<file path="config.mk">
export PLATFORM = asap7
export DESIGN_NAME = ask_modulator
export DESIGN_NICKNAME = d
export VERILOG_FILES = /design/src/rtl/rfid_pkg.sv /design/src/rtl/carrier_phase_gen.sv /design/src/rtl/ask_modulator.sv
export SDC_FILE = /design/constraint.sdc
export NUM_CORES = 1
export LEC_CHECK = 0
export BUFFER_PORTS_ARGS = -buffer_cell BUFx4_ASAP7_75t_R
export CAP_MARGIN = 20
export CORE_MARGIN = 1
export CORE_UTILIZATION = 48
export CORNER = BC
export DETAILED_ROUTE_END_ITERATION = 10
export PLACE_DENSITY = 0.77
export SYNTH_ARGS = -nofsm -noshare
export SYNTH_HDL_FRONTEND = slang
export SYNTH_SLANG_ARGS = --single-unit
export TNS_END_PERCENT = 20
</file>
<file path="constraint.sdc">
# times in ps, capacitances in fF
create_clock -name clk_in -period 187 [get_ports clk_in]
set_clock_uncertainty 5 [all_clocks]
set_input_delay 18.7 -clock clk_in [delete_from_list [all_inputs] [get_ports clk_in]]
set_output_delay 18.7 -clock clk_in [all_outputs]
set_load 0.5 [all_outputs]
</file>
<file path="src/rtl/rfid_pkg.sv">
// Types shared by the RFID transmit modulator and receive-side envelope decoder.
// Holds the sample word definition, transmit FSM states and the ASK level helper.
package rfid_pkg;

    localparam int SAMPLE_W = 32;

    typedef logic signed [SAMPLE_W-1:0] sample_t;

    typedef enum logic {
        IDLE = 1'b0,
        SEND = 1'b1
    } tx_state_t;

    // Carrier sample for the given half-cycle polarity and magnitude.
    function automatic sample_t ask_level(input logic neg, input sample_t amp);
        return neg ? -amp : amp;
    endfunction

endpackage

</file>
<file path="src/rtl/carrier_phase_gen.sv">
// Carrier half-cycle counter and sign flop for the ASK modulator.
// State holds the phase of the next sample; restart rewinds to phase 0, positive.
module carrier_phase_gen #(
    parameter int CARRIER_HALF = 4
) (
    input  logic clk_in,
    input  logic rst_in,
    input  logic step,
    input  logic restart,
    output logic sign
);

    localparam int PH_W = $clog2(CARRIER_HALF) + 1;
    localparam logic [PH_W-1:0] PH_LAST = PH_W'(CARRIER_HALF - 1);

    logic [PH_W-1:0] r_cnt;
    logic            r_sign;
    logic [PH_W-1:0] w_base_cnt;
    logic            w_base_sign;

    // A restart on a stepping strobe counts the restarted sample itself.
    always_comb begin
        w_base_cnt  = restart ? '0 : r_cnt;
        w_base_sign = restart ? 1'b0 : r_sign;
    end

    always_ff @(posedge clk_in or posedge rst_in) begin
        if (rst_in) begin
            r_cnt  <= '0;
            r_sign <= 1'b0;
        end else if (step || restart) begin
            if (step && (w_base_cnt == PH_LAST)) begin
                r_cnt  <= '0;
                r_sign <= ~w_base_sign;
            end else if (step) begin
                r_cnt  <= w_base_cnt + 1'b1;
                r_sign <= w_base_sign;
            end else begin
                r_cnt  <= w_base_cnt;
                r_sign <= w_base_sign;
            end
        end
    end

    assign sign = r_sign;

endmodule

</file>
<file path="src/rtl/ask_modulator.sv">
// On-off-keyed carrier modulator: one bit per SAMPLES_PER_BIT strobes, with a
// single-entry holding register so back-to-back bits stream without gaps.
module ask_modulator
    import rfid_pkg::*;
#(
    parameter int SAMPLES_PER_BIT = 64,
    parameter int CARRIER_HALF    = 4,
    parameter int AMP_ONE         = 20000,
    parameter int AMP_ZERO        = 1000
) (
    input  logic    clk_in,
    input  logic    rst_in,
    input  logic    sample_en_in,
    input  logic    bit_in,
    input  logic    bit_valid_in,
    output logic    bit_ready_out,
    output sample_t data_out,
    output logic    period_trigger_out,
    output logic    busy_out
);

    localparam int CNT_W = $clog2(SAMPLES_PER_BIT);
    localparam logic [CNT_W-1:0] LAST_CNT = CNT_W'(SAMPLES_PER_BIT - 1);
    localparam sample_t AMP1 = sample_t'(AMP_ONE);
    localparam sample_t AMP0 = sample_t'(AMP_ZERO);

    tx_state_t        r_state;
    logic             r_hold_bit;
    logic             r_hold_full;
    logic             r_act_bit;
    logic [CNT_W-1:0] r_sample_cnt;
    sample_t          r_data;
    logic             r_trig;
    logic             r_busy;

    logic    w_start;
    logic    w_boundary;
    logic    w_reload;
    logic    w_flush;
    logic    w_emit;
    logic    w_emit_bit;
    logic    w_phase_sign;
    logic    w_sample_neg;
    sample_t w_level;

    always_comb begin
        w_start      = sample_en_in && (r_state == IDLE) && r_hold_full;
        w_boundary   = sample_en_in && (r_state == SEND) && (r_sample_cnt == LAST_CNT);
        w_reload     = w_boundary && r_hold_full;
        w_flush      = w_boundary && !r_hold_full;
        w_emit       = w_start || (sample_en_in && (r_state == SEND) && !w_flush);
        w_emit_bit   = (w_start || w_reload) ? r_hold_bit : r_act_bit;
        w_sample_neg = w_start ? 1'b0 : w_phase_sign;
        w_level      = ask_level(w_sample_neg, w_emit_bit ? AMP1 : AMP0);
    end

    carrier_phase_gen #(
        .CARRIER_HALF (CARRIER_HALF)
    ) u_phase (
        .clk_in  (clk_in),
        .rst_in  (rst_in),
        .step    (w_emit),
        .restart (w_start),
        .sign    (w_phase_sign)
    );

    always_ff @(posedge clk_in or posedge rst_in) begin
        if (rst_in) begin
            r_state      <= IDLE;
            r_hold_bit   <= 1'b0;
            r_hold_full  <= 1'b0;
            r_act_bit    <= 1'b0;
            r_sample_cnt <= '0;
            r_data       <= '0;
            r_trig       <= 1'b0;
            r_busy       <= 1'b0;
        end else begin
            r_trig <= 1'b0;
            // Accept and unload are mutually exclusive: accept needs an empty holder.
            if (bit_valid_in && !r_hold_full) begin
                r_hold_bit  <= bit_in;
                r_hold_full <= 1'b1;
            end else if (w_start || w_reload) begin
                r_hold_full <= 1'b0;
            end
            case (r_state)
                IDLE: begin
                    r_data <= '0;
                    r_busy <= 1'b0;
                    if (w_start) begin
                        r_act_bit    <= r_hold_bit;
                        r_sample_cnt <= '0;
                        r_data       <= w_level;
                        r_trig       <= 1'b1;
                        r_busy       <= 1'b1;
                        r_state      <= SEND;
                    end
                end
                SEND: begin
                    if (w_flush) begin
                        r_data       <= '0;
                        r_trig       <= 1'b1;
                        r_busy       <= 1'b0;
                        r_sample_cnt <= '0;
                        r_state      <= IDLE;
                    end else if (w_reload) begin
                        r_act_bit    <= r_hold_bit;
                        r_sample_cnt <= '0;
                        r_data       <= w_level;
                        r_trig       <= 1'b1;
                    end else if (sample_en_in) begin
                        r_data       <= w_level;
                        r_sample_cnt <= r_sample_cnt + 1'b1;
                    end
                end
                default: r_state <= IDLE;
            endcase
        end
    end

    assign bit_ready_out      = !r_hold_full;
    assign data_out           = r_data;
    assign period_trigger_out = r_trig;
    assign busy_out           = r_busy;

endmodule

</file>
# == After elaboration in Yosys (flattened, before gate mapping) ==
# Cells that the tools add are included.
# Widths: inputs -> output; s select.
# classes
magnitude_cmp,0
n_eq_ne,7
n_mul,0
div,0
mux,32
add_sub_neg,3
n_shift,0
n_bitwise,2
reduce_logical,17
# ops
op,count
$mux 32,5
$pmux 32 s2,1
$neg 15->32,1
$mux 6,4
$mux 15,1
$mux 1,13
$pmux 6 s2,1
$logic_and 1x1->1,9
$mux 3,3
$pmux 1 s2,4
$add 6x1->6 const B,1
$eq 6x6->1 const B,1
$ne 2x1->1 const B,3
$ne 4x2->1 const B,1
$add 3x1->3 const B,1
$eq 3x2->1 const B,1
$logic_or 1x1->1,3
$reduce_and 3->1,1
$logic_not 1->1,2
$ne 2x2->1 const B,1
$not 1->1,2
$reduce_and 2->1,1
$reduce_bool 2->1,1
# word_totals
romBits,0
register_bits,48
mem_bits_rw,0
elab_cells,71
latch_bits,0
output_inout_bits,35
memories,0

# == Longest topological paths before layout ==
# Gate-level depths: netlist of run 1.
# depth
ltp_word,12
ltp_mapped,7
ltp_nobuf,6

# == Cells and area by module ==
# Synthesis of run 1 repeated with hierarchy kept, for this count alone.
# hier_totals
hier_cells,150
hier_area_um2,19.493
# modules_own_cells
mod,n_inst,cells_each,seq_area_each_um2,area_each_um2
ask_modulator,1,131,7.203,16.592
carrier_phase_gen,1,19,1.516,2.901

# == Least setup slack after synthesis of run 1 ==
# OpenSTA, ideal clock, no wires.
# synth_timing
path_type,register to register
start,register r_sample_cnt[2]
end,"register r_data[8], in the netlist data_out[8]"
required_ps,167.2
stages_incl_launch_ff,6
path_slack_ps,-26.0
t_arrival_ps,193.2
n_path_buf,0
path_cell_list,DFFASRHQNx1 -> OR4x1 -> OR5x1 -> NAND3x1 -> AND5x1 -> AO221x2
# synth_via
elab_chain_cells,12
# synth_rtl
element,line,rtl
start: declaration,ask_modulator.sv:31,logic [CNT_W-1:0] r_sample_cnt;
start signal: assignment,ask_modulator.sv:113,r_sample_cnt <= r_sample_cnt + 1'b1;
$eq 6x6->1 *,ask_modulator.sv:48,w_boundary = sample_en_in && (r_state == SEND) && (r_sample_cnt == LAST_CNT);
$logic_and 1x1->1 *,ask_modulator.sv:48,
$logic_and 1x1->1,ask_modulator.sv:49,w_reload = w_boundary && r_hold_full;
$logic_or 1x1->1,ask_modulator.sv:52,w_emit_bit = (w_start || w_reload) ? r_hold_bit : r_act_bit;
$mux 1,ask_modulator.sv:52,
$mux 15,ask_modulator.sv:54,"w_level = ask_level(w_sample_neg, w_emit_bit ? AMP1 : AMP0);"
$neg 15->32,rfid_pkg.sv:16,return neg ? -amp : amp;
$mux 32,rfid_pkg.sv:16,
$mux 32,ask_modulator.sv:111,end else if (sample_en_in) begin
$mux 32,ask_modulator.sv:106,end else if (w_reload) begin
$mux 32,ask_modulator.sv:100,if (w_flush) begin
$pmux 32 s2,ask_modulator.sv:86,case (r_state)
end signal: assignment,ask_modulator.sv:93,r_data <= w_level;
end signal: assignment,ask_modulator.sv:109,r_data <= w_level;
end signal: assignment,ask_modulator.sv:112,r_data <= w_level;
end: declaration,ask_modulator.sv:32,sample_t r_data;
# Every way passes the cells marked *; elsewhere a longest branch is shown, timed or not. The select of a mux whose other input is x is not followed.
# A chain may end at the register's enable or synchronous reset.

# == Worst setup path after layout of run 1 ==
# layout_timing
start,register r_sample_cnt[3]
end,"register r_data[14], in the netlist data_out[14]"
# Same word-level chain as after synthesis.

==> results of run 1 <==
==> cell families (layout without fill, tap and decap cells) <==
group	after synthesis	count (layout)	share of synthesized area [%]
AO/OA/AOI/OAI	29	29	16.8
buffers and inverters	52	88	16.6
AND/OR/NAND/NOR	37	37	19.2
XOR/XNOR	1	1	0.848
other	2	26	0.463
flip-flops	23	23	46.1
==> state kept, by name (all words and copies together) (netlist names) <==
signal / count
r_state: 1
r_hold_bit: 1
data_out: 7
period_trigger_out: 1
r_hold_full: 1
u_phase.r_cnt: 3
u_phase.sign: 1
r_act_bit: 1
r_sample_cnt: 6
busy_out: 1
==> Yosys cell counts (2+ instances only) <==
cell type,n
BUFx2,28
NAND2x1,5
AO32x1,2
INVx1,22
AO21x1,12
OR2x2,4
NAND3x1,2
AO221x2,2
AND2x2,4
OR3x1,4
AND3x1,6
AO21x2,2
AOI21x1,3
OA21x2,3
OR5x1,3
DFFASRHQNx1,23
NOR2x1,3
OR4x1,2
==> critical path, stage by stage (launching register included) <==
cell and delay (ps):
DFFASRHQNx1 47, OR4x1 32, OR5x1 38, NAND3x1 18, BUFx6f 17, NAND2x2 8
INVx3 6, AO221x2 22
==> through the flow <==
stage                     TNS [ps]  setup WS, ps  total power, mW  util (%)
after floorplan              -53.9         -19.9            0.676         -
after global placement       -41.7         -16.0            0.864      66.0
after detailed placement     -59.4         -20.2            0.874      66.0
after CTS                    -88.9         -18.4             1.01      68.7
after global routing          -144         -23.7             1.04      69.2
final                         -126         -21.0             1.01      69.2
==> layout make-up <==
cell class                 count  area [um^2]  area share, %
inverter                      24         1.11           4.34
tap                           44         1.28           5.03
sequential                    23         8.72           34.2
clock buffer                   4        0.452           1.77
timing repair buffer          60         5.80           22.7
tie                           26         1.14           4.45
multi-input combinational     67         7.03           27.5
==> layout by cell type, fill, tap and decap left out, types with 2 or more instances in the layout <==
cell	netlist	layout
BUFx4	0	36
DFFASRHQNx1	23	23
TIEHIx1	1	23
INVx1	22	21
BUFx3	0	21
AO21x1	12	12
AND3x1	6	6
NAND2x1	5	5
BUFx2	28	5
OR2x2	4	4
OR3x1	4	4
AND2x2	4	3
OR5x1	3	3
OA21x2	3	3
AOI21x1	3	3
NOR2x1	3	3
TIELOx1	1	3
INVx2	1	2
OR4x1	2	2
AO21x2	2	2
NAND3x1	2	2
AO221x2	2	2
AO32x1	2	2
==> metal layers <==
layer / global-route usage (%) / vias to the layer above / share of wire, %
M7: 0 / - / 0
M6: 0 / 0 / 0
M5: 1.74 / 0 / 2.2
M4: 2.89 / 15 / 13
M3: 14.3 / 104 / 50
M2: 13.0 / 724 / 34
M1: - / 544 / -
==> power breakdown <==
part / internal, mW / switching (mW)
clock network: 0.0582 / 0.0559
logic: 0.359 / 0.206
registers: 0.285 / 0.0448
==> path summary, 6_finish.rpt <==
kind / start / end / slack (ps)
max in group asynchronous: rst_in / r_sample_cnt[0]$_DFFE_PP0P_ / 139
hold reg to reg: u_phase.r_cnt[2]$_DFFE_PP0P_ / u_phase.r_cnt[2]$_DFFE_PP0P_ / 33
setup / recovery: r_sample_cnt[3]$_DFFE_PP0P_ / data_out[14]$_DFFE_PP0P_ / -21
setup reg to reg: r_sample_cnt[3]$_DFFE_PP0P_ / data_out[14]$_DFFE_PP0P_ / -21
hold / removal: sample_en_in / r_sample_cnt[4]$_DFFE_PP0P_ / 6
min in group asynchronous: rst_in / r_sample_cnt[1]$_DFFE_PP0P_ / 10
==> what timing repair did <==
item / CTS / global route
setup endpoints to repair: 10 / 15
pin swaps: 10 / 5
endpoints found under the hold margin: 2 / 0
resized for setup: 1 / 1
setup buffers: 3 / 2
hold buffers: 2 / 0
==> run_results.csv, run 1 <==
group,metric,value,unit
status,status,"finished, violations left",
status,violations,"negative setup slack",
detailed_routing,drt_iter0_drc,58,
logic_synthesis,ys_ff_latch,23,
hold_path,hold_depth,3,
logic_synthesis,syn_inst,144,
detailed_routing,dr_wl_m3,182,um
sta,setup_slack,-21.0,ps
logic_synthesis,yosys.area.top_type,"DFFASRHQNx1",
logic_synthesis,synthArstFlopShare,100,%
placement,dp.cells,237,
critical_path,worst_setup_path_start_kind,"flip-flop",
power,p_leak,13.6,nW
power,pwr_density_cell,39500,nW/um^2
floorplanning,start_util,51.3,%
sta,slew-limit-headroom,56.0,%
floorplanning,core-area,36.9,um^2
placement,hpwl,288,um
global_route,grt_pass1_wl,579,um
clocking,insertion_delay,36,ps
flow_run,drv_cap,0,
logic_synthesis,synth-main-ff-cell,"DFFASRHQNx1",
logic_synthesis,syn_area,18.9,um^2
floorplanning,die-area,68.5,um^2
critical_path,rr_worst_depth,7,
detailed_routing,wl_m2,124,um
critical_path,worstPathMaxFanout,3,
global_route,grt_overflow,0,
floorplanning,row_count,22,
placement,io_buffers,36,
detailed_routing,wl_m4,46,um
sta,finalCriticalPeriod,208,ps
logic_synthesis,ys_warn_count,1,
logic_synthesis,synth_top_area_share,46.1,%
clocking,cts-buffers-inserted,3,
clocking,path_clk_slew,29,ps
detailed_routing,ant_nets,0,
placement,placed_area,24.4,um^2
detailed_routing,vias,1387,
clocking,cts_root_buffer,"BUFx2",
floorplanning,fp.dieW,8.28,um
critical_path,worstSetupPathType,"reg -> reg",
sta,finalSetupViolations,10,
logic_synthesis,syn_avg_cell_area,0.131,um^2
detailed_routing,first_pass_iters,2,
power,vdd_drop_max,10800,uV
logic_synthesis,synth_area_leaders,"DFFASRHQNx1 46%, BUFx2 11%, AO21x1 5.6%",
sta,slew_viol_final,0,
layout,finalNonFillerCells,248,
critical_path,worstPathArrival,226,ps
floorplanning,io_pins,40,
detailed_routing,routed_wl,361,um
logic_synthesis,synth-seq-area-share,46.1,%
critical_path,cp-end-kind,"flip-flop",
layout,final_nets,210,
sta,max_freq,4810,MHz
detailed_routing,route.detailed.drc,0,
floorplanning,die_y,8.28,um
global_route,grt.total_usage,6.60,%
hold_path,hold_path_class,"in -> reg",
critical_path,worstPathRequired,205,ps
detailed_routing,via_per_inst,5.59,
layout,n_fill_cell,189,
layout,area_growth_syn_to_layout,35.0,%
logic_synthesis,ys_types,32,
sta,grt_setup_unrepaired,"yes",
sta,tightest_slew,141,ps
layout,diodes,0,
sta,whs,6.12,ps
clocking,cts_buffer_depth,2,
placement,gp_congestion,0.489,
layout,drive_gt1_share,41.7,%
sta,finalHoldViolCount,0,
clocking,clock-sinks,23,
global_route,grt_pass1_vias,1277,
layout,fin_area,25.5,um^2
sta,fin_crit_sh,111,%
clocking,htreeDepth,1,
detailed_routing,wl_per_cell,1.46,um
global_route,grt_max_degree,24,
clocking,cts_tree,"built",
Note: power is estimated with default switching activity, not from simulation.
==> inputs of run 2 (changes only) <==
--- a/config.mk
+++ b/config.mk
@@ -11,7 +11,7 @@
 export CORE_UTILIZATION = 48
 export CORNER = BC
 export DETAILED_ROUTE_END_ITERATION = 10
-export PLACE_DENSITY = 0.77
+export PLACE_DENSITY = 0.8
 export SYNTH_ARGS = -nofsm -noshare
 export SYNTH_HDL_FRONTEND = slang
 export SYNTH_SLANG_ARGS = --single-unit
==> run 2 against run 1 <==
  * The flow still finishes with violations (negative setup slack)
  * Core utilization about the same
  * Hold slack got worse by 0.24 ps
  * Critical path depth decreased by 1
  * Largest cell class unchanged
  * Total power increased by 1.2%
  * Final cell count increased by 0.40%
  * Combinational power increased by 2%
==> run_results.csv, run 2 (same netlist as run 1, synthesis figures left out) <==
group,metric,value,unit
flow_run,drv_cap,0,
detailed_routing,first_pass_iters,4,
critical_path,critPathLaunch,"r_sample_cnt[4]$_DFFE_PP0P_",
placement,io_buffers,36,
floorplanning,die-area,68.5,um^2
critical_path,worstPathMaxFanout,4,
critical_path,crit_chain,"OR4x1 -> OR5x1 -> NAND3x1 -> BUFx3 -> AO21x1 -> AO32x1",
critical_path,rrSetupSlack,-19,ps
global_route,grt_overflow,0,
detailed_routing,wl_m4,41,um
clocking,htreeDepth,1,
floorplanning,io_pins,40,
detailed_routing,wl_m2,135,um
critical_path,rr_worst_depth,6,
floorplanning,row_count,22,
detailed_routing,via_per_inst,5.60,
layout,layout_common_cells,"36 x BUFx4, 23 x DFFASRHQNx1, 23 x TIEHIx1, 22 x INVx1, 22 x BUFx3",
status,status,"finished, violations left",
layout,largest_register_ffs,7,
layout,drive_gt1_share,41.5,%
clocking,path_clk_slew,29,ps
power,seq_power_share,32.2,%
layout,n_fill_cell,197,
sta,tightest_slew,141,ps
global_route,grt_max_degree,24,
clocking,cts-buffers-inserted,3,
detailed_routing,dr_wl_m3,185,um
hold_path,hold_path_class,"in -> reg",
critical_path,crit_slowest_cell,"DFFASRHQNx1",
clocking,clock-sinks,23,
power,p_leak,13.6,nW
critical_path,worstPathRequired,205,ps
clocking,cts_root_buffer,"BUFx2",
layout,finalNonFillerCells,249,
layout,layout_commonest_cell,"BUFx4",
sta,finalSetupViolations,10,
power,pwr_density_cell,40000,nW/um^2
layout,diodes,0,
critical_path,worstPathArrival,224,ps
critical_path,worst_setup_path_start_kind,"flip-flop",
status,violations,"negative setup slack",
sta,max_freq,4840,MHz
layout,final_nets,211,
detailed_routing,ant_nets,0,
floorplanning,fp.dieW,8.28,um
detailed_routing,drt_iter0_drc,62,
power,power.share.combinational,56.5,%
detailed_routing,vias,1395,
power,vdd_drop_max,10700,uV
detailed_routing,route.detailed.drc,0,
sta,finalCriticalPeriod,206,ps
critical_path,worstSetupPathType,"reg -> reg",
floorplanning,start_util,51.3,%
placement,gp_congestion,0.502,
power,switchingPower,0.309,mW
global_route,grt_pass1_vias,1315,
floorplanning,core-area,36.9,um^2
clocking,cts_buffer_depth,2,
floorplanning,die_y,8.28,um
detailed_routing,wl_per_cell,1.50,um
sta,fin_crit_sh,110,%
power,p_int,0.712,mW
sta,setup_slack,-19.4,ps
layout,area_growth_syn_to_layout,35.1,%
critical_path,timing.rr.start,"r_sample_cnt[4]$_DFFE_PP0P_",
critical_path,cp-end-kind,"flip-flop",
critical_path,max_stage_delay,48,ps
power,p_clk_share,11.2,%
clocking,insertion_delay,36,ps
global_route,grt.total_usage,6.94,%
critical_path,critPathCapture,"data_out[5]$_DFFE_PP0P_",
global_route,grt_pass1_wl,607,um
sta,slew_viol_final,0,
clocking,cts_tree,"built",
sta,setup_tns,-115,ps
power,switching_share,30.3,%
placement,dp.cells,239,
sta,slew-limit-headroom,56.0,%
detailed_routing,highest-signal-layer,"M5",
sta,grt_setup_unrepaired,"yes",
critical_path,reg2reg_to,"data_out[5]$_DFFE_PP0P_",
sta,finalHoldViolCount,0,
detailed_routing,routed_wl,374,um
placement,hpwl,294,um
placement,place_ws,-19.4,ps
==> run 2: how the worst min path moves through the flow <==
| stage | start | cells after the start | slack (ps) | to |
|---|---|---|---|---|
| after floorplan | bit_valid_in | 2 | 18 | r_hold_full$_DFFE_PP0P_ |
| after global placement | u_phase.r_cnt[2]$_DFFE_PP0P_ | 1 | 32 | u_phase.r_cnt[2]$_DFFE_PP0P_ |
| after detailed placement | u_phase.r_cnt[2]$_DFFE_PP0P_ | 1 | 32 | u_phase.r_cnt[2]$_DFFE_PP0P_ |
| after CTS | bit_in | 3 | 6 | r_hold_bit$_DFFE_PP0P_ |
| after global routing | bit_in | 3 | 4 | r_hold_bit$_DFFE_PP0P_ |
| final | sample_en_in | 3 | 6 | r_sample_cnt[4]$_DFFE_PP0P_ |
==> run 2: timing repair <==
action / in CTS / in global routing
setup buffers: 4 / 0
gates resized for setup: 1 / 0
hold buffers: 2 / 0
setup endpoints to repair: 11 / 12
pin swaps: 10 / 4
endpoints found under the hold margin: 2 / 0
==> run 2: per-layer routing <==
layer | vias to the layer above | track usage (%)
M1 | 546 | -
M2 | 745 | 14.3
M3 | 89 | 14.4
M4 | 15 | 2.89
M5 | 0 | 2.13
M6 | 0 | 0
M7 | - | 0
==> run 2: layout make-up <==
class	instances	area [um^2]	area share (%)
Inverter	24	1.09	4.28
Tie cell	26	1.14	4.45
Sequential cell	23	8.72	34.1
Multi-Input combinational cell	67	6.97	27.3
Tap cell	44	1.28	5.02
Clock buffer	4	0.452	1.77
Timing Repair Buffer	61	5.89	23.1
==> run 2: through the flow <==
step | area [um^2] | hold WS [ps] | utilization (%) | total power, mW
after global routing | 25.5 | 4.10 | 69.2 | 1.06
after detailed placement | 24.5 | 32.3 | 66.5 | 0.886
after floorplan | 20.0 | 18.0 | - | 0.676
after global placement | 24.5 | 31.8 | 66.5 | 0.875
after CTS | 25.5 | 5.70 | 69.2 | 1.02
final | 25.5 | 5.88 | 69.2 | 1.02
==> run 2: worst max-delay path: cells and delay by family, from the launching register on <==
| kind | cells | cell delay [ps] |
|---|---|---|
| and+or+nand+nor | 3 | 90 |
| AOI/OAI and AO/OA | 2 | 30 |
| DFF | 1 | 48 |
| buffers and inverters | 1 | 19 |
==> run 2: power by group through the flow <==
stage	Combinational (mW)	Sequential [mW]	Clock [mW]
2_1_floorplan	0.338	0.338	0
3_3_place_gp	0.543	0.332	0
3_5_place_dp	0.552	0.334	0
4_1_cts	0.578	0.328	0.116
5_1_grt	0.602	0.334	0.120
6_report	0.577	0.329	0.115
==> inputs of run 3 (changes only) <==
--- a/config.mk
+++ b/config.mk
@@ -5,13 +5,13 @@
 export SDC_FILE = /design/constraint.sdc
 export NUM_CORES = 1
 export LEC_CHECK = 0
-export BUFFER_PORTS_ARGS = -buffer_cell BUFx4_ASAP7_75t_R
+export BUFFER_PORTS_ARGS = -buffer_cell BUFx2_ASAP7_75t_R
 export CAP_MARGIN = 20
-export CORE_MARGIN = 1
 export CORE_UTILIZATION = 48
 export CORNER = BC
 export DETAILED_ROUTE_END_ITERATION = 10
 export PLACE_DENSITY = 0.8
+export SETUP_SLACK_MARGIN = 40.0
 export SYNTH_ARGS = -nofsm -noshare
 export SYNTH_HDL_FRONTEND = slang
 export SYNTH_SLANG_ARGS = --single-unit
==> run 3 against run 2 <==
  * The flow still finishes with violations (negative setup slack)
  * Cell area down 3.3%
  * Critical endpoint unchanged
  * Clock power about the same
  * Via count up 0.79%
  * Largest power group unchanged
==> run_results.csv, run 3 (same netlist as run 1, synthesis figures left out) <==
group,metric,value,unit
status,status,"finished, violations left",
status,violations,"negative setup slack",
clocking,cts_setup_buffers,0,
layout,area_growth_syn_to_layout,30.6,%
global_route,grt_overflow,0,
sta,finalCriticalPeriod,207,ps
layout,fin_area,24.7,um^2
critical_path,worstPathArrival,225,ps
placement,hpwl,288,um
detailed_routing,via_per_inst,5.69,
sta,slew-limit-headroom,57.6,%
floorplanning,io_pins,40,
clocking,cts_tree,"built",
layout,fin_util,67.0,%
clocking,clock-sinks,23,
layout,diodes,0,
placement,placed_area,23.6,um^2
critical_path,worstSetupPathType,"reg -> reg",
sta,setup_tns,-76.5,ps
sta,tightest_slew,136,ps
global_route,grt.total_usage,6.71,%
detailed_routing,drt_iter0_drc,30,
critical_path,cp-end-kind,"flip-flop",
detailed_routing,routed_wl,357,um
flow_run,drv_cap,0,
power,p_total,0.954,mW
detailed_routing,route.detailed.drc,0,
placement,place_ws,-14.5,ps
layout,largest_register_ffs,7,
detailed_routing,first_pass_iters,2,
critical_path,worst_setup_path_start_kind,"flip-flop",
critical_path,worstPathMaxFanout,4,
sta,grt_setup_unrepaired,"yes",
floorplanning,die_y,8.28,um
sta,finalHoldViolCount,0,
clocking,cts-buffers-inserted,3,
power,pwr_density_cell,38600,nW/um^2
hold_path,hold_path_class,"in -> reg",
clocking,htreeDepth,1,
detailed_routing,ant_nets,0,
floorplanning,fp.dieW,8.28,um
clocking,cts_root_buffer,"BUFx2",
layout,layout_commonest_cell,"BUFx3",
floorplanning,start_util,51.3,%
detailed_routing,wl_per_cell,1.45,um
floorplanning,core-area,36.9,um^2
sta,fin_crit_sh,111,%
layout,drive_gt1_share,42.4,%
critical_path,worstPathRequired,205,ps
clocking,path_clk_slew,28,ps
layout,final_nets,209,
power,p_leak,12.8,nW
placement,io_buffers,36,
sta,max_freq,4830,MHz
sta,setup_slack,-20.2,ps
global_route,grt_pass1_vias,1296,
global_route,grt_pass1_wl,583,um
placement,gp_congestion,0.488,
power,vdd_drop_max,11200,uV
floorplanning,die-area,68.5,um^2
clocking,cts_buffer_depth,2,
sta,slew_viol_final,0,
layout,layout_common_cells,"39 x BUFx3, 23 x DFFASRHQNx1, 23 x TIEHIx1, 22 x BUFx2, 21 x INVx1",
clocking,insertion_delay,35,ps
sta,finalSetupViolations,6,
floorplanning,row_count,22,
global_route,grt_max_degree,24,
detailed_routing,vias,1406,
==> run 3: changes by cell type in the layout (fill, tap and decap cells not counted), sizes merged <==
cell  before  now
BUF       65   63
==> run 3: layer usage <==
layer,routed length (um),global-route usage (%),vias to the layer above
M1,-,-,542
M2,123,13.8,751
M3,179,14.0,99
M4,44,2.89,14
M5,9,1.93,0
M6,0,0,0
M7,0,0,-
==> run 3: area by class of cell <==
cell class	count	area [um^2]
clock buffers	4	0.452
inverters	24	1.12
repair buffers	59	4.94
fillers	180	12.2
well taps	44	1.28
flip-flops and latches	23	8.72
multi-input cells	67	7.04
tie cells	26	1.14
==> run 3: power breakdown <==
part           leakage, nW  switching (mW)  internal, mW
sequential            2.70          0.0441         0.285
clock                0.359          0.0560        0.0581
combinational         9.71           0.209         0.302
==> run 3: worst max-delay path, cell delays in order, from the launching register on <==
cell         delay (ps)
DFFASRHQNx1          47
OR4x1                33
OR5x1                38
NAND3x1              22
BUFx3                19
AO21x1               12
AO32x1               17
==> run 3: metrics by stage <==
| step | instances | hold WS, ps |
|---|---|---|
| 6_report | 247 | 2.17 |
| 5_1_grt | 247 | 1.02 |
| 4_1_cts | 247 | 1.40 |
| 3_5_place_dp | 240 | 30.4 |
| 3_3_place_gp | 240 | 30.4 |
| 2_1_floorplan | 168 | 18.0 |
==> run 3: path summary, 6_finish.rpt <==
path	start	end	slack (ps)	depth (start not counted)
max	r_sample_cnt[3]$_DFFE_PP0P_	data_out[5]$_DFFE_PP0P_	-20	6
min	bit_valid_in	r_hold_full$_DFFE_PP0P_	2	4
max reg2reg	r_sample_cnt[3]$_DFFE_PP0P_	data_out[5]$_DFFE_PP0P_	-20	6
min reg2reg	u_phase.r_cnt[2]$_DFFE_PP0P_	u_phase.r_cnt[2]$_DFFE_PP0P_	33	1
max in group asynchronous	rst_in	r_sample_cnt[2]$_DFFE_PP0P_	147	2
min in group asynchronous	rst_in	data_out[9]$_DFFE_PP0P_	6	2
==> run 3: repair_timing <==
action | 4_1_cts | 5_1_grt
endpoints found under the hold margin | 2 | 0
endpoints found under the setup margin | 39 | 40
pin swaps | 19 | 12
resized for setup | 23 | 1
hold buffers | 3 | 0
